The PDK used here is IHP SG13G2 with a modified .lib file: the timing, capacitance and power values were changed, while the .lef, .gds and wire RC files are unchanged. All results below are for the modified .lib, and differ from what the original PDK gives.

[src/rtl/fp_pkg.sv]
// Shared floating-point helpers: format geometry and the unpacked
// classification bundle used by the FP decode blocks.
package fp_pkg;

    localparam int EXP_MAX  = 11;
    localparam int MANT_MAX = 53;

    typedef struct packed {
        logic                is_zero;
        logic                is_nan;
        logic                is_inf;
        logic                sign;
        logic [EXP_MAX-1:0]  exp;
        logic [MANT_MAX-1:0] mant;
    } fp_class_t;

    function automatic int fp_fw(input int w);
        return (w == 64) ? 52 : 23;
    endfunction

    function automatic int fp_ew(input int w);
        return (w == 64) ? 11 : 8;
    endfunction

    function automatic int fp_bias(input int w);
        return (1 << (fp_ew(w) - 1)) - 1;
    endfunction

endpackage

[src/rtl/fp_unpack.sv]
// Combinational IEEE-754 classifier: splits a packed float into
// sign, biased exponent and hidden-bit mantissa plus special flags.
module fp_unpack
    import fp_pkg::*;
#(
    parameter int W = 32
) (
    input  logic [W-1:0] in,
    output fp_class_t    cls
);

    localparam int FW = fp_fw(W);
    localparam int EW = fp_ew(W);

    logic [EW-1:0] e;
    logic [FW-1:0] f;

    assign e = in[W-2:FW];
    assign f = in[FW-1:0];

    always_comb begin
        cls         = '0;
        cls.sign    = in[W-1];
        cls.exp     = EXP_MAX'(e);
        cls.is_zero = (e == '0);
        cls.is_nan  = (&e) & (|f);
        cls.is_inf  = (&e) & ~(|f);
        cls.mant    = MANT_MAX'({1'b1, f});
    end

endmodule

[src/rtl/fp_to_fixed.sv]
// Three-stage float to signed fixed-point converter:
// classify, align with guard/sticky, round-to-even and saturate.
module fp_to_fixed
    import fp_pkg::*;
#(
    parameter int W    = 32,
    parameter int OW   = 32,
    parameter int FRAC = 8
) (
    input  logic          clk,
    input  logic          reset,
    input  logic          in_valid,
    output logic          in_ready,
    input  logic [W-1:0]  in,
    output logic          out_valid,
    input  logic          out_ready,
    output logic [OW-1:0] out,
    output logic          out_ovf
);

    localparam int FW     = fp_fw(W);
    localparam int EW     = fp_ew(W);
    localparam int BIAS   = fp_bias(W);
    localparam int SW     = EW + 2;
    localparam int MW     = ((OW > FW + 1) ? OW : FW + 1) + 1;
    localparam int XW     = 2 * FW + 3;
    localparam int SH_OFF = BIAS + FW - FRAC;
    localparam int LMAX   = OW - FW - 1;

    localparam logic [MW-1:0] LIM     = MW'(1) << (OW - 1);
    localparam logic [OW-1:0] POS_MAX = {1'b0, {(OW-1){1'b1}}};
    localparam logic [OW-1:0] NEG_MIN = {1'b1, {(OW-1){1'b0}}};

    fp_class_t cls;
    logic      unused_cls;

    fp_unpack #(.W(W)) u_unpack (
        .in  (in),
        .cls (cls)
    );

    assign unused_cls = ^{cls.exp, cls.mant};

    logic s1_valid, s2_valid;
    logic s1_adv, s2_adv, s3_adv, in_fire;

    assign s3_adv   = out_valid & out_ready;
    assign s2_adv   = s2_valid & (~out_valid | s3_adv);
    assign s1_adv   = s1_valid & (~s2_valid | s2_adv);
    assign in_ready = ~s1_valid | s1_adv;
    assign in_fire  = in_valid & in_ready;

    logic                 s1_zero, s1_nan, s1_inf, s1_sign;
    logic [FW:0]          s1_mant;
    logic signed [SW-1:0] s1_sh, sh_c;

    assign sh_c = $signed({2'b00, cls.exp[EW-1:0]})
                - $signed(SW'(SH_OFF));

    logic [MW-1:0] mag_c;
    logic          guard_c, sticky_c, big_c;
    logic [SW-1:0] nsh;
    logic [XW-1:0] ext;

    // Right shifts past FW+2 all collapse to "only sticky survives".
    always_comb begin
        mag_c    = '0;
        guard_c  = 1'b0;
        sticky_c = 1'b0;
        big_c    = 1'b0;
        nsh      = '0;
        ext      = '0;
        if (!s1_sh[SW-1]) begin
            if (s1_sh > $signed(SW'(LMAX))) begin
                big_c = 1'b1;
            end else begin
                mag_c = MW'(s1_mant) << s1_sh;
            end
        end else begin
            nsh = SW'(-s1_sh);
            if (nsh > SW'(FW + 2)) begin
                nsh = SW'(FW + 2);
            end
            ext      = {s1_mant, {(FW+2){1'b0}}} >> nsh;
            mag_c    = MW'(ext[XW-1:FW+2]);
            guard_c  = ext[FW+1];
            sticky_c = |ext[FW:0];
        end
    end

    logic          s2_sign, s2_zero, s2_nan, s2_sat;
    logic          s2_guard, s2_sticky;
    logic [MW-1:0] s2_mag;

    logic [MW-1:0] rnd;
    logic [OW-1:0] res_c;
    logic          ovf_c;

    // A magnitude of exactly 2^(OW-1) is still representable when negative.
    always_comb begin
        rnd   = s2_mag + MW'(s2_guard & (s2_sticky | s2_mag[0]));
        res_c = '0;
        ovf_c = 1'b0;
        if (s2_zero) begin
            res_c = '0;
            ovf_c = s2_nan;
        end else if (s2_sat || rnd > LIM || (rnd == LIM && !s2_sign)) begin
            res_c = s2_sign ? NEG_MIN : POS_MAX;
            ovf_c = 1'b1;
        end else begin
            res_c = s2_sign ? -rnd[OW-1:0] : rnd[OW-1:0];
        end
    end

    always_ff @(posedge clk) begin
        if (reset) begin
            s1_valid  <= 1'b0;
            s2_valid  <= 1'b0;
            out_valid <= 1'b0;
        end else begin
            if (in_fire) begin
                s1_valid <= 1'b1;
            end else if (s1_adv) begin
                s1_valid <= 1'b0;
            end
            if (s1_adv) begin
                s2_valid <= 1'b1;
            end else if (s2_adv) begin
                s2_valid <= 1'b0;
            end
            if (s2_adv) begin
                out_valid <= 1'b1;
            end else if (s3_adv) begin
                out_valid <= 1'b0;
            end
        end
    end

    always_ff @(posedge clk) begin
        if (in_fire) begin
            s1_zero <= cls.is_zero;
            s1_nan  <= cls.is_nan;
            s1_inf  <= cls.is_inf;
            s1_sign <= cls.sign;
            s1_mant <= cls.mant[FW:0];
            s1_sh   <= sh_c;
        end
        if (s1_adv) begin
            s2_sign   <= s1_sign;
            s2_zero   <= s1_zero | s1_nan;
            s2_nan    <= s1_nan;
            s2_sat    <= s1_inf | (big_c & ~s1_zero & ~s1_nan);
            s2_mag    <= mag_c;
            s2_guard  <= guard_c;
            s2_sticky <= sticky_c;
        end
    end

    always_ff @(posedge clk) begin
        if (reset) begin
            out     <= '0;
            out_ovf <= 1'b0;
        end else if (s2_adv) begin
            out     <= res_c;
            out_ovf <= ovf_c;
        end
    end

endmodule

[config.mk]
export PLATFORM = ihp-sg13g2
export DESIGN_NAME = fp_to_fixed
export DESIGN_NICKNAME = d
export VERILOG_FILES = /design/src/rtl/fp_pkg.sv /design/src/rtl/fp_unpack.sv /design/src/rtl/fp_to_fixed.sv
export SDC_FILE = /design/constraint.sdc
export NUM_CORES = 1
export LEC_CHECK = 0
export BUFFER_PORTS_ARGS = -buffer_cell sg13g2_buf_2
export CAP_MARGIN = 25
export CORE_ASPECT_RATIO = 2
export CORE_MARGIN = 20
export CORE_UTILIZATION = 45
export CTS_BUF_LIST = sg13g2_buf_8
export CTS_CLUSTER_DIAMETER = 100
export DETAILED_ROUTE_END_ITERATION = 8
export GPL_TIMING_DRIVEN = 0
export LIB_FILES = /design/modified/sg13g2_stdcell_typ_1p20V_25C.lib
export PLACE_DENSITY = 0.66
export SLEW_MARGIN = 20
export SYNTH_ARGS = -nofsm -noshare
export SYNTH_HDL_FRONTEND = slang
export SYNTH_SLANG_ARGS = --single-unit
[constraint.sdc]
create_clock -name clk -period 6.9 [get_ports clk]
set_input_delay 0.345 -clock clk [delete_from_list [all_inputs] [get_ports clk]]
set_output_delay 0.345 -clock clk [all_outputs]
set_load 0.1 [all_outputs]
[ihp-sg13g2_excerpts/config.mk]
# Some lines of ihp-sg13g2/config.mk
# A value set with ?= is a default, which the design's own settings replace.
export DONT_USE_CELLS += \
sg13g2_lgcp_1 \
sg13g2_sighold \
sg13g2_slgcp_1 \
sg13g2_dfrbp_2
export CORE_MARGIN ?= 17.5
export PLACE_DENSITY ?= 0.65
export MIN_ROUTING_LAYER    ?= Metal2
export MAX_ROUTING_LAYER    ?= Metal5
[ihp-sg13g2_excerpts/tech.lef]
# Some lines of ihp-sg13g2/lef/sg13g2_tech.lef
LAYER Metal2
  TYPE ROUTING ;
  DIRECTION VERTICAL ;
  PITCH 0.48 ;
  WIDTH 0.20 ;
END Metal2
LAYER Metal3
  TYPE ROUTING ;
  DIRECTION HORIZONTAL ;
  PITCH 0.42 ;
  WIDTH 0.20 ;
END Metal3
LAYER Metal4
  TYPE ROUTING ;
  DIRECTION VERTICAL ;
  PITCH 0.48 ;
  WIDTH 0.20 ;
END Metal4
LAYER Metal5
  TYPE ROUTING ;
  DIRECTION HORIZONTAL ;
  PITCH 0.42 ;
  WIDTH 0.20 ;
END Metal5
# Some lines of ihp-sg13g2/lef/sg13g2_stdcell.lef
SITE CoreSite
  CLASS CORE ;
  SIZE 0.48 BY 3.78 ;
END CoreSite
[ihp-sg13g2_excerpts/setRC.tcl]
# Some lines of ihp-sg13g2/setRC.tcl
# Resistance in kohm and capacitance in pF, per um of wire. Final timing uses extracted values instead.
set_layer_rc -layer Metal2 -resistance 2.53519E-03 -capacitance 1.69121E-04
set_layer_rc -layer Metal3 -resistance 1.54329E-03 -capacitance 1.82832E-04
set_layer_rc -layer Metal4 -resistance 6.31424E-04 -capacitance 1.66454E-04
set_layer_rc -layer Metal5 -resistance 6.84051E-04 -capacitance 8.57431E-05
set_wire_rc -signal -resistance 2.07259E-03 -capacitance 1.73072E-04
set_wire_rc -clock -resistance 2.48603E-03 -capacitance 1.44812E-04
[ihp-sg13g2_excerpts/modified/cells.lib]
/* modified .lib: these are not the original PDK's values */
/* An excerpt, not the whole library; the values are the modified ones that the flow read. Cells:
   for some kinds of gate, the type with the most total area after synthesis of the first run. It
   also covers part of the worst setup path after synthesis of the first run. Some of that path's
   arcs have their delay table, with only the index points near the path's slews and loads. Where
   several tables fit an arc's edges, the slowest sets its delay; tables that set no delay on this
   path are left out. Further tables are examples, with their first few index points only.
   Everything else is left out. */
/* /design/modified/sg13g2_stdcell_typ_1p20V_25C.lib (modified) */
library (sg13g2_stdcell_typ_1p20V_25C) {
  delay_model : table_lookup;
  capacitive_load_unit (1,pf);
  leakage_power_unit : "1pW";
  time_unit : "1ns";
  voltage_unit : "1V";
  nom_voltage : 1.2;
  power_lut_template (POWER_7x7ds1) {
    variable_1 : input_transition_time;
    variable_2 : total_output_net_capacitance;
  }
  lu_table_template (TIMING_DELAY_7x7ds1) {
    variable_1 : input_net_transition;
    variable_2 : total_output_net_capacitance;
  }
  power_lut_template (passive_POWER_7x1ds1) {
    variable_1 : input_transition_time;
  }
  cell (sg13g2_a21oi_1) {
    area : 9.072;
    cell_leakage_power : 170.571;
    pin (Y) {
      direction : "output";
      function : "!((A1*A2)+B1)";
    }
    pin (A1) {
      direction : "input";
      capacitance : 0.00250155;
      rise_capacitance : 0.00247831;
      fall_capacitance : 0.00252479;
    }
    pin (A2) {
      direction : "input";
      capacitance : 0.00253108;
      rise_capacitance : 0.00256953;
      fall_capacitance : 0.00249262;
    }
    pin (B1) {
      direction : "input";
      capacitance : 0.00238898;
      rise_capacitance : 0.0024475;
      fall_capacitance : 0.00233047;
    }
  }
  cell (sg13g2_a221oi_1) {
    area : 14.5152;
    pin (Y) {
      direction : "output";
      function : "!((A1*A2)+(B1*B2)+C1)";
      timing () {
        related_pin : "A1";
        timing_sense : negative_unate;
        timing_type : combinational;
        when : "(A2 * B1 * !B2 * !C1)";
        cell_rise (TIMING_DELAY_7x7ds1) {
          index_1 ("0.0186, 0.0966, 0.174");
          index_2 ("0.001, 0.0234");
          values ( \
            "0.149506, 0.43029", \
            "0.189192, 0.47292", \
            "0.216735, 0.505054" \
          );
        }
      }
    }
    pin (A1) {
      direction : "input";
      capacitance : 0.00246224;
      rise_capacitance : 0.00244124;
      fall_capacitance : 0.00248324;
    }
    pin (A2) {
      direction : "input";
      capacitance : 0.00249205;
      rise_capacitance : 0.00253213;
      fall_capacitance : 0.00245198;
    }
    pin (B1) {
      direction : "input";
      capacitance : 0.00242736;
      rise_capacitance : 0.00242045;
      fall_capacitance : 0.00243427;
    }
    pin (B2) {
      direction : "input";
      capacitance : 0.00250709;
      rise_capacitance : 0.00256076;
      fall_capacitance : 0.00245343;
    }
    pin (C1) {
      direction : "input";
      capacitance : 0.0023704;
      rise_capacitance : 0.0024347;
      fall_capacitance : 0.0023061;
    }
  }
  cell (sg13g2_and2_1) {
    area : 9.072;
    cell_leakage_power : 183.021;
    pin (X) {
      direction : "output";
      function : "(A*B)";
      timing () {
        related_pin : "A";
        timing_sense : positive_unate;
        timing_type : combinational;
        cell_rise (TIMING_DELAY_7x7ds1) {
          index_1 ("0.0186, 0.0966");
          index_2 ("0.001, 0.0234");
          values ( \
            "0.079557, 0.162098", \
            "0.118185, 0.201894" \
          );
        }
      }
    }
    pin (A) {
      direction : "input";
      capacitance : 0.00185607;
      rise_capacitance : 0.00185739;
      fall_capacitance : 0.00185474;
    }
    pin (B) {
      direction : "input";
      capacitance : 0.00185137;
      rise_capacitance : 0.00189033;
      fall_capacitance : 0.0018124;
    }
  }
  cell (sg13g2_buf_1) {
    area : 7.2576;
    cell_leakage_power : 101.492;
    pin (X) {
      direction : "output";
      function : "A";
    }
    pin (A) {
      direction : "input";
      capacitance : 0.00174281;
      rise_capacitance : 0.0017654;
      fall_capacitance : 0.00172022;
    }
  }
  cell (sg13g2_buf_16) {
    area : 45.36;
    pin (X) {
      direction : "output";
      function : "A";
      timing () {
        related_pin : "A";
        timing_sense : positive_unate;
        timing_type : combinational;
        cell_rise (TIMING_DELAY_7x7ds1) {
          index_1 ("0.0186, 0.0966");
          index_2 ("0.001, 0.3744");
          values ( \
            "0.0565293, 0.131241", \
            "0.0945461, 0.170464" \
          );
        }
      }
    }
    pin (A) {
      direction : "input";
      capacitance : 0.0131284;
      rise_capacitance : 0.0133486;
      fall_capacitance : 0.0129083;
    }
  }
  cell (sg13g2_dfrbpq_1) {
    area : 48.9888;
    cell_leakage_power : 607.514;
    pin (Q) {
      direction : "output";
      function : "IQ";
      timing () {
        related_pin : "CLK";
        timing_sense : non_unate;
        timing_type : rising_edge;
        cell_fall (TIMING_DELAY_7x7ds1) {
          index_1 ("0.0186, 0.0966");
          index_2 ("0.001, 0.0234");
          values ( \
            "0.242227, 0.328315", \
            "0.301274, 0.387559" \
          );
        }
      }
    }
    pin (CLK) {
      direction : "input";
      capacitance : 0.00282507;
      rise_capacitance : 0.00302874;
      fall_capacitance : 0.00258746;
      internal_power () {
        rise_power (passive_POWER_7x1ds1) {
          index_1 ("0.0186, 0.0966, 0.174");
          values ( \
            "0.0086165, 0.00831519, 0.00833578" \
          );
        }
      }
    }
    pin (D) {
      direction : "input";
      capacitance : 0.00144801;
      rise_capacitance : 0.00143772;
      fall_capacitance : 0.00145831;
    }
    pin (RESET_B) {
      direction : "input";
      capacitance : 0.00518839;
      rise_capacitance : 0.00519852;
      fall_capacitance : 0.00517995;
    }
    ff (IQ,IQN) {
      clear : "RESET_B'";
      clocked_on : "CLK";
      next_state : "D";
    }
  }
  cell (sg13g2_inv_1) {
    area : 5.4432;
    cell_leakage_power : 78.754;
    pin (Y) {
      direction : "output";
      function : "!(A)";
      timing () {
        related_pin : "A";
        timing_sense : negative_unate;
        timing_type : combinational;
        cell_rise (TIMING_DELAY_7x7ds1) {
          index_1 ("0.0186, 0.0966");
          index_2 ("0.001, 0.0234, 0.039");
          values ( \
            "0.034343, 0.141778, 0.213989", \
            "0.0665218, 0.212723, 0.287811" \
          );
        }
      }
    }
    pin (A) {
      direction : "input";
      capacitance : 0.00240866;
      rise_capacitance : 0.00245213;
      fall_capacitance : 0.0023652;
    }
  }
  cell (sg13g2_mux2_1) {
    area : 18.144;
    cell_leakage_power : 371.972;
    pin (X) {
      direction : "output";
      function : "(!S*A0)+(S*A1)";
      timing () {
        related_pin : "A0";
        timing_sense : positive_unate;
        timing_type : combinational;
        cell_rise (TIMING_DELAY_7x7ds1) {
          index_1 ("0.0186, 0.0966, 0.174");
          index_2 ("0.001, 0.0234");
          values ( \
            "0.0925374, 0.175255", \
            "0.134134, 0.217242", \
            "0.162441, 0.246594" \
          );
        }
      }
      internal_power () {
        related_pin : "S";
        rise_power (POWER_7x7ds1) {
          index_1 ("0.0186, 0.0966, 0.174");
          index_2 ("0.001, 0.0234, 0.039");
          values ( \
            "0.00517376, 0.0053907, 0.00540638", \
            "0.0051217, 0.00532764, 0.00536092", \
            "0.00510391, 0.0052695, 0.00530461" \
          );
        }
      }
    }
    pin (A0) {
      direction : "input";
      capacitance : 0.00225225;
      rise_capacitance : 0.00228664;
      fall_capacitance : 0.00221784;
    }
    pin (A1) {
      direction : "input";
      capacitance : 0.00233653;
      rise_capacitance : 0.00237079;
      fall_capacitance : 0.00230228;
    }
    pin (S) {
      direction : "input";
      capacitance : 0.00409075;
      rise_capacitance : 0.00412824;
      fall_capacitance : 0.00405326;
    }
  }
  cell (sg13g2_nand2_1) {
    area : 7.2576;
    cell_leakage_power : 115.369;
    pin (Y) {
      direction : "output";
      function : "!(A*B)";
    }
    pin (A) {
      direction : "input";
      capacitance : 0.00210673;
      rise_capacitance : 0.00213718;
      fall_capacitance : 0.00207628;
    }
    pin (B) {
      direction : "input";
      capacitance : 0.00217403;
      rise_capacitance : 0.0022601;
      fall_capacitance : 0.00208795;
    }
  }
  cell (sg13g2_nand3_1) {
    area : 9.072;
    pin (Y) {
      direction : "output";
      function : "!(A*B*C)";
      timing () {
        related_pin : "C";
        timing_sense : negative_unate;
        timing_type : combinational;
        cell_fall (TIMING_DELAY_7x7ds1) {
          index_1 ("0.0186, 0.0966, 0.174");
          index_2 ("0.001, 0.0234, 0.039");
          values ( \
            "0.0600087, 0.202139, 0.299715", \
            "0.0870375, 0.234951, 0.333051", \
            "0.104883, 0.262692, 0.362084" \
          );
        }
      }
    }
    pin (A) {
      direction : "input";
      capacitance : 0.00210223;
      rise_capacitance : 0.00212849;
      fall_capacitance : 0.00207597;
    }
    pin (B) {
      direction : "input";
      capacitance : 0.00219693;
      rise_capacitance : 0.00227388;
      fall_capacitance : 0.00211997;
    }
    pin (C) {
      direction : "input";
      capacitance : 0.00217479;
      rise_capacitance : 0.00226318;
      fall_capacitance : 0.00208641;
    }
  }
  cell (sg13g2_nor2_1) {
    area : 7.2576;
    cell_leakage_power : 81.265;
    pin (Y) {
      direction : "output";
      function : "!(A+B)";
    }
    pin (A) {
      direction : "input";
      capacitance : 0.00203726;
      rise_capacitance : 0.00201816;
      fall_capacitance : 0.00205635;
    }
    pin (B) {
      direction : "input";
      capacitance : 0.00195577;
      rise_capacitance : 0.00200516;
      fall_capacitance : 0.00190638;
    }
  }
  cell (sg13g2_nor4_2) {
    area : 21.7728;
    pin (Y) {
      direction : "output";
      function : "!(A+B+C+D)";
      timing () {
        related_pin : "B";
        timing_sense : negative_unate;
        timing_type : combinational;
        cell_rise (TIMING_DELAY_7x7ds1) {
          index_1 ("0.0186, 0.0966");
          index_2 ("0.001, 0.0468");
          values ( \
            "0.152155, 0.545129", \
            "0.188434, 0.583308" \
          );
        }
      }
    }
    pin (A) {
      direction : "input";
      capacitance : 0.00385845;
      rise_capacitance : 0.00381387;
      fall_capacitance : 0.00390302;
    }
    pin (B) {
      direction : "input";
      capacitance : 0.0038305;
      rise_capacitance : 0.00381887;
      fall_capacitance : 0.00384212;
    }
    pin (C) {
      direction : "input";
      capacitance : 0.00380028;
      rise_capacitance : 0.0038191;
      fall_capacitance : 0.00378146;
    }
    pin (D) {
      direction : "input";
      capacitance : 0.00370776;
      rise_capacitance : 0.00383152;
      fall_capacitance : 0.003584;
    }
  }
  cell (sg13g2_o21ai_1) {
    area : 9.072;
    cell_leakage_power : 151.968;
    pin (Y) {
      direction : "output";
      function : "!((A1+A2)*B1)";
      timing () {
        related_pin : "A1";
        timing_sense : negative_unate;
        timing_type : combinational;
        cell_rise (TIMING_DELAY_7x7ds1) {
          index_1 ("0.0186, 0.0966");
          index_2 ("0.001, 0.0234");
          values ( \
            "0.0775361, 0.259407", \
            "0.110604, 0.296997" \
          );
        }
      }
      internal_power () {
        related_pin : "B1";
        rise_power (POWER_7x7ds1) {
          index_1 ("0.0186, 0.0966");
          index_2 ("0.001, 0.0234");
          values ( \
            "0.000880331, 0.00114729", \
            "0.000800608, 0.0010246" \
          );
        }
      }
    }
    pin (A1) {
      direction : "input";
      capacitance : 0.00262981;
      rise_capacitance : 0.00270206;
      fall_capacitance : 0.00255756;
    }
    pin (A2) {
      direction : "input";
      capacitance : 0.00260567;
      rise_capacitance : 0.00275148;
      fall_capacitance : 0.00245985;
    }
    pin (B1) {
      direction : "input";
      capacitance : 0.00250351;
      rise_capacitance : 0.0025737;
      fall_capacitance : 0.00243332;
    }
  }
  cell (sg13g2_or2_1) {
    area : 9.072;
    cell_leakage_power : 140.172;
    pin (X) {
      direction : "output";
      function : "(A+B)";
    }
    pin (A) {
      direction : "input";
      capacitance : 0.00209844;
      rise_capacitance : 0.00209041;
      fall_capacitance : 0.00210646;
    }
    pin (B) {
      direction : "input";
      capacitance : 0.00195255;
      rise_capacitance : 0.00199662;
      fall_capacitance : 0.00190848;
    }
  }
  cell (sg13g2_or3_1) {
    area : 12.7008;
    pin (X) {
      direction : "output";
      function : "(A+B+C)";
      timing () {
        related_pin : "A";
        timing_sense : positive_unate;
        timing_type : combinational;
        cell_fall (TIMING_DELAY_7x7ds1) {
          index_1 ("0.0186, 0.0966, 0.174");
          index_2 ("0.001, 0.0234");
          values ( \
            "0.2287, 0.357603", \
            "0.275154, 0.404324", \
            "0.307582, 0.438787" \
          );
        }
      }
    }
    pin (A) {
      direction : "input";
      capacitance : 0.0022051;
      rise_capacitance : 0.00221409;
      fall_capacitance : 0.00219611;
    }
    pin (B) {
      direction : "input";
      capacitance : 0.00214849;
      rise_capacitance : 0.00217972;
      fall_capacitance : 0.00211725;
    }
    pin (C) {
      direction : "input";
      capacitance : 0.00204262;
      rise_capacitance : 0.00212448;
      fall_capacitance : 0.00196076;
    }
  }
  cell (sg13g2_tiehi) {
    area : 7.2576;
    cell_leakage_power : 58.0661;
    pin (L_HI) {
      direction : "output";
      function : "1";
    }
  }
  cell (sg13g2_xnor2_1) {
    area : 14.5152;
    cell_leakage_power : 171.395;
    pin (Y) {
      direction : "output";
      function : "!(A^B)";
      timing () {
        related_pin : "A";
        timing_sense : non_unate;
        timing_type : combinational;
        cell_rise (TIMING_DELAY_7x7ds1) {
          index_1 ("0.0186, 0.0966, 0.174");
          index_2 ("0.001, 0.0234, 0.039");
          values ( \
            "0.0881217, 0.301992, 0.447682", \
            "0.132739, 0.354104, 0.500384", \
            "0.160456, 0.399115, 0.546658" \
          );
        }
      }
    }
    pin (A) {
      direction : "input";
      capacitance : 0.00432878;
      rise_capacitance : 0.00435433;
      fall_capacitance : 0.00430322;
    }
    pin (B) {
      direction : "input";
      capacitance : 0.003918;
      rise_capacitance : 0.0039344;
      fall_capacitance : 0.0039016;
    }
  }
}
The following results are with the modified .lib, not the original.
== Use of the excerpt's cells after synthesis of the first run ==
{| class="wikitable"
|+ Cells by type
! cell !! count !! area of all instances (um2)
|-
| dfrbpq_1 || 111 || 5437.8
|-
| mux2_1 || 116 || 2104.7
|-
| o21ai_1 || 119 || 1079.6
|-
| nand2_1 || 120 || 870.9
|-
| a21oi_1 || 83 || 753.0
|-
| buf_1 || 103 || 747.5
|-
| nor2_1 || 103 || 747.5
|-
| a221oi_1 || 28 || 406.4
|-
| xnor2_1 || 25 || 362.9
|-
| nand3_1 || 30 || 272.2
|-
| and2_1 || 28 || 254.0
|-
| inv_1 || 43 || 234.1
|-
| or2_1 || 23 || 208.7
|-
| buf_16 || 4 || 181.4
|-
| nor4_2 || 3 || 65.3
|-
| or3_1 || 2 || 25.4
|-
| tiehi || 1 || 7.3
|-
| other types (28) || 307 || 3906.7
|-
| all cells || 1249 || 17665.3
|}

== Cell delays on the worst setup path before layout of the first run ==
Ideal clock, no wire load.

* Kind: register to register
* Launch clock arrival: 0.0000 ns

{| class="wikitable"
|+ Arc by arc
! cell !! pins !! transitions !! slew at the input (ns) !! fanout !! output load (pF) !! cell delay (ns) !! output arrival (ns)
|-
| dfrbpq_1 || CLK->Q || rise->fall || 0.0000 || 1 || 0.0129 || 0.2739 || 0.2739
|-
| buf_16 || A->X || fall->fall || 0.0764 || 7 || 0.0150 || 0.0940 || 0.3679
|-
| a21o_2 || A2->X || fall->fall || 0.0211 || 4 || 0.0109 || 0.2007 || 0.5686
|-
| nor4_2 || B->Y || fall->rise || 0.0593 || 2 || 0.0044 || 0.2002 || 0.7688
|-
| nand3b_1 || B->Y || rise->fall || 0.1470 || 1 || 0.0027 || 0.1092 || 0.8780
|-
| buf_4 || A->X || fall->fall || 0.0681 || 4 || 0.0107 || 0.0939 || 0.9719
|-
| or3_1 || A->X || fall->fall || 0.0254 || 3 || 0.0076 || 0.2707 || 1.2426
|-
| a221oi_1 || A1->Y || fall->rise || 0.0832 || 3 || 0.0102 || 0.2993 || 1.5419
|-
| a21o_2 || A2->X || rise->rise || 0.2747 || 1 || 0.0067 || 0.2589 || 1.8008
|-
| buf_8 || A->X || rise->rise || 0.0531 || 6 || 0.0246 || 0.0827 || 1.8835
|-
| buf_16 || A->X || rise->rise || 0.0276 || 10 || 0.0233 || 0.0654 || 1.9489
|-
| nand3_1 || C->Y || rise->fall || 0.0204 || 1 || 0.0024 || 0.0699 || 2.0188
|-
| a221oi_1 || B2->Y || fall->rise || 0.0565 || 1 || 0.0014 || 0.1754 || 2.1942
|}

* Data arrival time: 2.1942 ns
* Required time: 6.6642 ns
* Slack: 4.4700 ns

The following results are with the modified .lib, not the original.
==> results.tsv, run 1 <==
stage	metric	value	unit
flow_run	cap_violations	0	
worst_hold_path	hp-start	reset	
grt	grt_start_max_net_pins	17	
setup_path	crit_path_end_kind	register	
sta	max_clock_freq	0.304	GHz
worst_hold_path	min_path_type	input port to register	
setup_path	crit_path_max_fanout	8	
clock_network	clock_path_buffers	2	
pwr	power-per-cell-area	71.4	nW/um^2
die	io_pins	71	
sta	setup_violations	0	
routing	wl	46.3	mm
yosys	synth_seq_cells	111	
routing	drc	0	
sta	fin_crit_sh	0.477	
grt	grt_pass1_vias	9322	
die	die_h	320	um
sta	rsz0062_at_grt	no	
die	core-area	38500	um^2
sta	drv_fanout	1	
routing	antenna_left	0	
clock_network	path_clk_slew	40	ps
placed_design	dpl.hpwl	39.7	mm
sta	fin_crit	3290	ps
clock_network	clockRootBuffer	buf_8	
sta	tightest_slew	747	ps
layout	area_growth	13.4	%
setup_path	startpoint_type	register	
routing	drt_iter0_drc	1042	
yosys	yosysWarnings	1	
grt	gr-usage-all-layers	0.107	
setup_path	reg2reg_from	s1_sh[1]	
yosys	avgSynthCellArea	14.1	um^2
setup_path	arrival	3330	ps
layout	layout_commonest_cell	buf_1	
pwr	vdd_drop_max	4.00	mV
die	nWellTaps	0	
routing	viasPerCell	6.76	
placed_design	place.gp.congestion	0.506	
clock_network	clock_latency	230	ps
clock_network	tritoncts	built	
setup_path	r2r_setup_slack	3610	ps
placed_design	dp_cells	1502	
yosys	synth_area	17700	um^2
grt	grt_overflow_total	0	
layout	drive_above_1_share	0.101	
placed_design	place_worst_setup_slack	3580	ps
sta	slew_headroom	0.702	
sta	setup_ws	3610	ps
placed_design	port_buffers	67	
routing	vias	10300	
clock_network	cts_num_sinks	111	
sta	skew	6.91	ps
pwr	p_leak	1280	nW
sta	drv_slew	0	
status	violations	fanout limit	
clock_network	postCtsSetupBuffers	0	
grt	antenna_found_initial	0	
setup_path	worstPathRequired	6940	ps
sta	finalSetupTns	0	ps
die	num_rows	73	
routing	drtPass1Iterations	5	
yosys	yosysSeqAreaShare	0.308	
layout	diodes	0	
sta	hold_viol	0	
pwr	power.total	1.43	mW
routing	post_drt_wl_per_cell	30.4	um
die	die_area	57700	um^2
die	dieWidth	180	um
setup_path	critical_path.startpoint	s1_sh[1]	
clock_network	cts_resized	0	
clock_network	postCtsHoldBufs	0	
clock_network	cts-htree-levels	4	
setup_path	path_class	register to register	
layout	mostFrequentLayoutCells	buf_1, nand2_1, o21ai_1, mux2_1	
grt	grt_pass1_wl	67.8	mm
yosys	synth_cell_types	45	
yosys	netlist_instances	1249	
clock_network	numCtsBuffers	17	
layout	nNetsFinal	1557	
layout	instances_no_fill	1520	
die	start_util	0.458	
status	status	finished with violations	
## power breakdown
part / internal [mW] / total (mW) / switching [mW]
sequential: 0.715 / 0.728 / 0.0124
clock: 0.126 / 0.283 / 0.155
combinational: 0.129 / 0.419 / 0.290
## area by class of cell
type,count,area (um^2)
Fill cell,2350,18500
Multi-Input combinational cell,939,10300
Sequential cell,111,5440
Buffer,153,1610
Timing Repair Buffer,143,1160
Tie cell,111,806
Clock buffer,17,401
Inverter,45,259
Clock inverter,1,5.44
## cell usage after synthesis (all sizes together)
cell / instances / share of area
nor4: 28 / 0.019
xnor2: 25 / 0.021
and4: 4 / 0.0033
mux2: 116 / 0.12
nor2: 104 / 0.043
nand2b: 28 / 0.015
or4: 4 / 0.0033
dlygate4sd2: 1 / 0.00082
a21o: 27 / 0.020
nor2b: 16 / 0.0082
a221oi: 28 / 0.023
tiehi: 1 / 0.00041
a21oi: 84 / 0.043
and2: 29 / 0.015
nand2: 122 / 0.051
inv: 45 / 0.015
nor3: 47 / 0.025
nand4: 18 / 0.011
a22oi: 39 / 0.024
nand3b: 8 / 0.0058
dfrbpq: 111 / 0.31
mux4: 13 / 0.028
and3: 9 / 0.0065
nand3: 30 / 0.015
buf: 152 / 0.090
or2: 26 / 0.014
or3: 2 / 0.0014
xor2: 13 / 0.011
o21ai: 119 / 0.061
## through the flow
| step | cell area [um^2] | hold slack (ps) | util |
|---|---|---|---|
| floorplan | 18500 | 377 | - |
| global placement | 19100 | 396 | 0.495 |
| detailed placement | 19600 | 396 | 0.509 |
| CTS | 20000 | 256 | 0.520 |
| global route | 20000 | 253 | 0.520 |
| finish | 20000 | 287 | 0.520 |
## worst paths after layout
path | endpoint | depth (start not counted)
min | out[0] | 2
max reg2reg | s2_sticky | 16
max | s2_sticky | 16
min reg2reg | out[7] | 2
## registers in the layout (all words and copies together), names as in the netlist, 9 cells and up
signal and flops:
s2_mag 33, out 32, s1_sh 9, s1_mant 23
## routing by layer
metal	vias up	GRT usage	wire length, um
Metal5	-	0	16
Metal4	8	0.0360	7950
Metal3	685	0.109	13800
Metal2	4684	0.312	24500
Metal1	4897	-	-
## worst max-delay path, stage by stage (launching register included)
cell,delay (ps)
dfrbpq_1,260
buf_2,90
buf_1,160
nor4_2,500
nand3_1,180
buf_2,120
buf_1,140
a22oi_1,160
buf_2,120
buf_1,180
buf_1,160
buf_1,210
mux4_1,230
nor4_1,180
o21ai_1,110
nor3_1,180
o21ai_1,110
## cell families after synthesis
| group | synth area share |
|---|---|
| buffers and inverters | 0.106 |
| xor gates and xnor gates | 0.0312 |
| DFF | 0.308 |
| and+or+nand+nor | 0.236 |
| AOI/OAI and AO/OA | 0.171 |
| other | 0.000411 |
| muxes | 0.147 |
Note: power is estimated with default switching activity, not from simulation.
==> run 2: changes to the inputs <==
PLACE_DENSITY = 0.69   (was 0.66)
clock period = 2.8 ns   (was 6.9 ns; I/O delays follow)
The following results are with the modified .lib, not the original.
==> results.tsv, run 2 (synthesis results as in run 1) <==
stage	metric	value	unit	change
sta	skew	7.28	ps	+0.367 ps
setup_path	crit_path_end_kind	register		
layout	instances_no_fill	1576		+3.7%
pwr	combPwrFrac	0.305		+0.012
layout	drive_above_1_share	0.146		+0.0453
routing	wl_metal3	13.9	mm	+0.62%
die	dieWidth	180	um	unchanged
layout	largest_reg_flops	33		unchanged
setup_path	crit_family	simple AND/OR/NAND/NOR gates		
clock_network	tritoncts	built		
pwr	p_leak	1250	nW	-2.6%
status	violations	fanout limit		
setup_path	r2r_setup_slack	30	ps	-3580 ps
setup_path	timing.rr.end	out[21]		
die	io_pins	71		unchanged
layout	nFillCells	2267		-3.5%
pwr	power-per-cell-area	171	nW/um^2	+140%
grt	gr-usage-all-layers	0.106		-0.000541
die	core-area	38500	um^2	unchanged
sta	drv_fanout	1		unchanged
clock_network	path_clk_slew	30	ps	about the same
pwr	switchingPower	1.14	mW	+150%
routing	antenna_left	0		unchanged
die	num_rows	73		unchanged
setup_path	startpoint_type	register		
sta	setup_violations	0		unchanged
routing	wl	46.9	mm	+1.3%
layout	area_growth	18.3	%	
layout	post-route-cell-area	20900	um^2	+4.3%
grt	grt_pass1_wl	68.0	mm	+0.34%
die	nWellTaps	0		unchanged
die	die_h	320	um	unchanged
pwr	swShare	0.319		-0.000886
routing	drtPass1Iterations	5		unchanged
routing	viasPerCell	6.67		-1.3%
placed_design	dp_cells	1501		-0.067%
clock_network	cts-htree-levels	4		unchanged
placed_design	place.gp.congestion	0.508		+0.36%
routing	drc	0		unchanged
sta	hold_viol	0		unchanged
clock_network	clock_latency	230	ps	about the same
pwr	vdd_drop_max	4.99	mV	+25%
setup_path	crit_path_max_fanout	8		unchanged
setup_path	worstPathCellList	buf_16 -> a21o_2 -> nor4_2 -> nand3b_1 -> buf_4 -> or3_1 -> a221oi_1 -> buf_2 -> o21ai_1 -> buf_4 -> or2_1 -> buf_4 -> buf_8 -> buf_16 -> o21ai_1		
die	die_area	57700	um^2	unchanged
clock_network	cts_num_sinks	111		unchanged
pwr	power.total	3.57	mW	+150%
sta	drv_slew	0		unchanged
setup_path	endpoint	out[21]		
clock_network	clockRootBuffer	buf_8		
setup_path	cp_slowest_cell	or3_1		
grt	grt_overflow_total	0		unchanged
setup_path	cp.depth	15		-1
sta	max_clock_freq	0.361	GHz	+19%
pwr	clockPowerShare	0.192		-0.006
clock_network	postCtsHoldBufs	0		unchanged
worst_hold_path	min_path_type	input port to register		
routing	wl_metal4	8.24	mm	+3.5%
setup_path	arrival	2790	ps	-540 ps
setup_path	cp_num_buf_inv	7		-1
layout	mostFrequentLayoutCells	buf_1, nand2_1, o21ai_1, buf_2, mux2_1		
layout	layout_commonest_cell	buf_1		
setup_path	critical_path.startpoint	s2_guard		
sta	fin_crit_sh	0.990		+0.513
layout	top_register	s2_mag		
die	start_util	0.458		unchanged
grt	grt_start_max_net_pins	17		unchanged
setup_path	reg2reg_from	s2_guard		
clock_network	clock_path_buffers	2		unchanged
sta	fin_crit	2770	ps	-522 ps
clock_network	numCtsBuffers	17		unchanged
placed_design	dpl.hpwl	38.8	mm	-2.2%
layout	diodes	0		unchanged
routing	metal2_length	24.7	mm	+0.94%
routing	drt_iter0_drc	997		-4.3%
grt	antenna_found_initial	0		unchanged
sta	rsz0062_at_grt	yes		
routing	vias	10500		+2.4%
status	status	finished with violations		
pwr	p_seq_frac	0.503		-0.006
setup_path	max_stage_delay	310	ps	-190 ps
flow_run	cap_violations	0		unchanged
pwr	p_int	2.43	mW	+150%
setup_path	cpMostUsedCell	buf_4		
setup_path	path_class	register to register		
sta	slew_headroom	0.765		+0.0625
placed_design	dpl_cell_area	19600	um^2	about the same
sta	tightest_slew	590	ps	-157 ps
setup_path	r2r_cells	15		-1
setup_path	worstPathRequired	2820	ps	-4120 ps
placed_design	port_buffers	67		unchanged
layout	top_regs	s2_mag (33), out (32), s1_mant (23)		
routing	post_drt_wl_per_cell	29.7	um	-2.3%
grt	grt_pass1_vias	9365		+0.46%
layout	nNetsFinal	1613		+3.6%
run 2: worst min-delay path by stage:
stage	start	endpoint	slack, ps	cells after the start
4_1_cts	reset	out[1]	50	2
3_5_place_dp	reset	out[0]	310	2
2_1_floorplan	reset	out[0]	290	2
5_1_grt	reset	out[1]	40	2
3_3_place_gp	reset	out[0]	310	2
6_report	reset	out[0]	80	2
run 2: power by group through the flow:
| stage | logic [mW] | clock network [mW] | registers [mW] |
|---|---|---|---|
| finish | 1.09 | 0.685 | 1.79 |
| global placement | 0.953 | 0 | 1.81 |
| detailed placement | 1.01 | 0 | 1.81 |
| floorplan | 0.575 | 0 | 1.89 |
| global route | 1.18 | 0.765 | 1.80 |
| CTS | 1.03 | 0.711 | 1.79 |
run 2: repair_timing:
item,CTS,global route
pin swaps,16,54
endpoints found under the setup margin,51,60
setup buffers,22,36
resized for setup,34,58
run 2: per-stage QoR:
stage	setup WS, ps	setup TNS, ps	hold WS (ps)	util
final	28.7	0	75.6	0.542
after global routing	-102	-1120	44.5	0.542
after CTS	2.98	0	49.6	0.527
after detailed placement	-505	-9270	308	0.509
after global placement	-143	-1300	305	0.495
after floorplan	370	0	294	-
run 2: layer usage:
metal,part of all wire,up-vias,global-route usage
Metal2,0.53,4744,0.309
Metal1,-,5014,-
Metal4,0.18,12,0.0392
Metal5,0.00023,-,0
Metal3,0.30,747,0.107
run 2: cell type report:
cell class	instances	area, um^2	area share
Sequential cell	111	5450	0.261
Timing Repair Buffer	201	1820	0.0870
Inverter	45	259	0.0124
Tie cell	111	806	0.0385
Clock inverter	1	5.44	0.000260
Clock buffer	17	401	0.0192
Buffer	151	1640	0.0785
Multi-Input combinational cell	939	10500	0.504
run 2: worst reg2reg max path, stage by stage, from the launching register on:
cell      delay [ps]
dfrbpq_2         300
buf_16            80
a21o_2           190
nor4_2           260
nand3b_1         140
buf_4            100
or3_1            310
a221oi_1         250
buf_2            130
o21ai_1           80
buf_4            100
or2_1            250
buf_4            120
buf_8             80
buf_16            70
o21ai_1           90
==> run 3: changes to the inputs <==
ABC_AREA = 1   (was unset)
PLACE_DENSITY = 0.67   (was 0.69)
clock period = 2.6 ns   (was 2.8 ns; I/O delays follow)
The following results are with the modified .lib, not the original.
==> results.tsv, run 3 <==
stage	metric	value	unit	change
sta	tightest_slew	667	ps	+77.2 ps
flow_run	cap_violations	0		unchanged
sta	skew	8.22	ps	+0.944 ps
yosys	netlist_instances	1424		+14%
routing	wl_metal3	12.4	mm	-11%
status	status	finished with violations		
grt	grt_overflow_total	0		unchanged
routing	metal2_length	22.8	mm	-7.8%
placed_design	place_worst_setup_slack	-1620	ps	-1110 ps
grt	grt_start_max_net_pins	17		unchanged
layout	post-route-cell-area	21500	um^2	+3.0%
setup_path	crit_path_max_fanout	5		-3
sta	max_clock_freq	0.263	GHz	-27%
sta	fin_crit	3810	ps	+1030 ps
clock_network	numCtsBuffers	17		unchanged
setup_path	startpoint_type	register		
setup_path	crit_path_end_kind	register		
yosys	ys.flop_type	dfrbpq_1		
grt	grt_pass1_vias	9521		+1.7%
layout	largest_reg_flops	33		unchanged
routing	vias	10900		+3.6%
pwr	power-per-cell-area	177	nW/um^2	+3.8%
routing	drc	0		unchanged
placed_design	dpl_cell_area	18400	um^2	-6.4%
placed_design	dpl.hpwl	34.4	mm	-11%
sta	setup_violations	43		+43
pwr	p_leak	1030	nW	-18%
grt	gr-usage-all-layers	0.106		-0.000156
routing	antenna_left	0		unchanged
sta	hold_ws	94.5	ps	+19.0 ps
setup_path	max_stage_delay	290	ps	-20 ps
layout	layout_commonest_cell	nand2_1		
layout	nNetsFinal	1908		+18%
yosys	avgSynthCellArea	11.5	um^2	-19%
die	io_pins	71		unchanged
die	num_rows	70		-4.1%
die	dieWidth	175	um	-2.9%
yosys	synth_area_leader_cell	dfrbpq_1		
yosys	yosys-top-cells-area	dfrbpq_1, nand2_1, o21ai_1		
sta	hold_viol	0		unchanged
yosys	synth.top_cell.area_share	0.332		+0.0239
routing	drtPass1Iterations	5		unchanged
layout	diodes	0		unchanged
die	die_h	310	um	-3.2%
yosys	synth_common_cells	nand2_1, o21ai_1, inv_1, dfrbpq_1, nand3_1		
worst_hold_path	min_path_type	input port to register		
setup_path	cp_slowest_cell	dfrbpq_1		
routing	post_drt_wl_per_cell	23.5	um	-21%
routing	drt_iter0_drc	868		-13%
sta	drv_fanout	3		+2
pwr	power.total	3.82	mW	+7.0%
sta	setup_ws	-1210	ps	-1230 ps
clock_network	cts_num_sinks	111		unchanged
routing	viasPerCell	5.82		-13%
clock_network	tritoncts	built		
setup_path	cpMostUsedCell	nand4_1		
clock_network	clockRootBuffer	buf_8		
clock_network	clock_path_buffers	2		unchanged
layout	register_area	5440	um^2	about the same
setup_path	arrival	3850	ps	+1060 ps
yosys	synth_seq_cells	111		unchanged
clock_network	cts-htree-levels	4		unchanged
status	violations	fanout limit, setup timing		
setup_path	worstPathRequired	2650	ps	-170 ps
setup_path	path_class	register to register		
layout	drive_above_1_share	0.187		+0.0411
pwr	vdd_drop_max	6.27	mV	+26%
yosys	yosysWarnings	1		unchanged
placed_design	place.gp.congestion	0.501		-1.4%
routing	wl	43.9	mm	-6.3%
grt	grt_pass1_wl	64.7	mm	-4.9%
layout	area_growth	31.4	%	
layout	multi_input_area	9550	um^2	-9.3%
yosys	synth_cell_types	31		-31%
sta	rsz0062_at_grt	yes		
routing	wl_metal4	8.70	mm	+5.6%
placed_design	port_buffers	70		+4.5%
die	core-area	35600	um^2	-7.7%
clock_network	path_clk_slew	40	ps	about the same
yosys	yosysMostFrequentCell	nand2_1		
yosys	synth_area	16400	um^2	-7.2%
sta	fin_crit_sh	1.46		+0.474
die	nWellTaps	0		unchanged
layout	mostFrequentLayoutCells	nand2_1, buf_1, o21ai_1, inv_1, tiehi		
clock_network	clock_latency	230	ps	about the same
sta	drv_slew	0		unchanged
sta	slew_headroom	0.734		-0.0308
layout	top_register	s2_mag		
die	die_area	54200	um^2	-6.0%
layout	top_regs	s2_mag (33), out (32), s1_mant (23)		
yosys	yosysSeqAreaShare	0.332		+0.0239
layout	nFillCells	2046		-9.7%
die	start_util	0.461		+0.00256
grt	antenna_found_initial	0		unchanged
-- run 3: worst max-delay path: cells and delay by family (launching register included) --
family | cells | cell delay, ps
buffers and inverters | 12 | 1010
AND/OR/NAND/NOR | 22 | 2340
flip-flops | 1 | 290
-- run 3: worst paths after layout --
check / from / end / slack (ps) / cells after the start
hold / removal: in[31] / s1_sign / 90 / 3
setup / recovery: s2_guard / out[8] / -1210 / 34
hold reg to reg: s1_mant[0] / s1_mant[0] / 420 / 2
setup reg to reg: s2_guard / out[8] / -1210 / 34
-- run 3: cells by family after synthesis --
family,share of synthesized area
simple gates,0.347
xor+xnor,0.0292
flops,0.332
buf+inv,0.110
mux,0.0199
other cells,0.000443
compound gates,0.161
-- run 3: power breakdown --
part	switching (mW)	total (mW)	internal (mW)
Combinational	0.717	1.11	0.388
Sequential	0.0513	1.96	1.91
Clock	0.411	0.747	0.335
-- run 3: cell type report --
type	count	area share
tie cells	111	0.0374
flip-flops and latches	111	0.253
repair buffers	325	0.148
plain buffers	81	0.0452
multi-input cells	1032	0.444
clock inverters	1	0.000253
clock buffers	17	0.0186
inverters	193	0.0538
-- run 3: what timing repair did --
item / in CTS / in global routing
setup buffers: 154 / 68
hold buffers: 0 / 0
pin swaps: 54 / 90
gates resized for setup: 145 / 134
endpoints found under the setup margin: 64 / 66
-- run 3: routing by layer --
layer,track usage,up-vias,part of all wire
Metal2,0.310,4675,0.52
Metal5,0,-,0.000068
Metal4,0.0361,6,0.20
Metal1,-,5430,-
Metal3,0.106,783,0.28
-- run 3: per-stage QoR --
stage | cells | setup TNS [ps] | util
after floorplan | 1534 | -15010 | -
after global routing | 1871 | -53010 | 0.606
after CTS | 1827 | -33320 | 0.576
after detailed placement | 1676 | -60350 | 0.516
final | 1871 | -38610 | 0.606
after global placement | 1604 | -51130 | 0.502
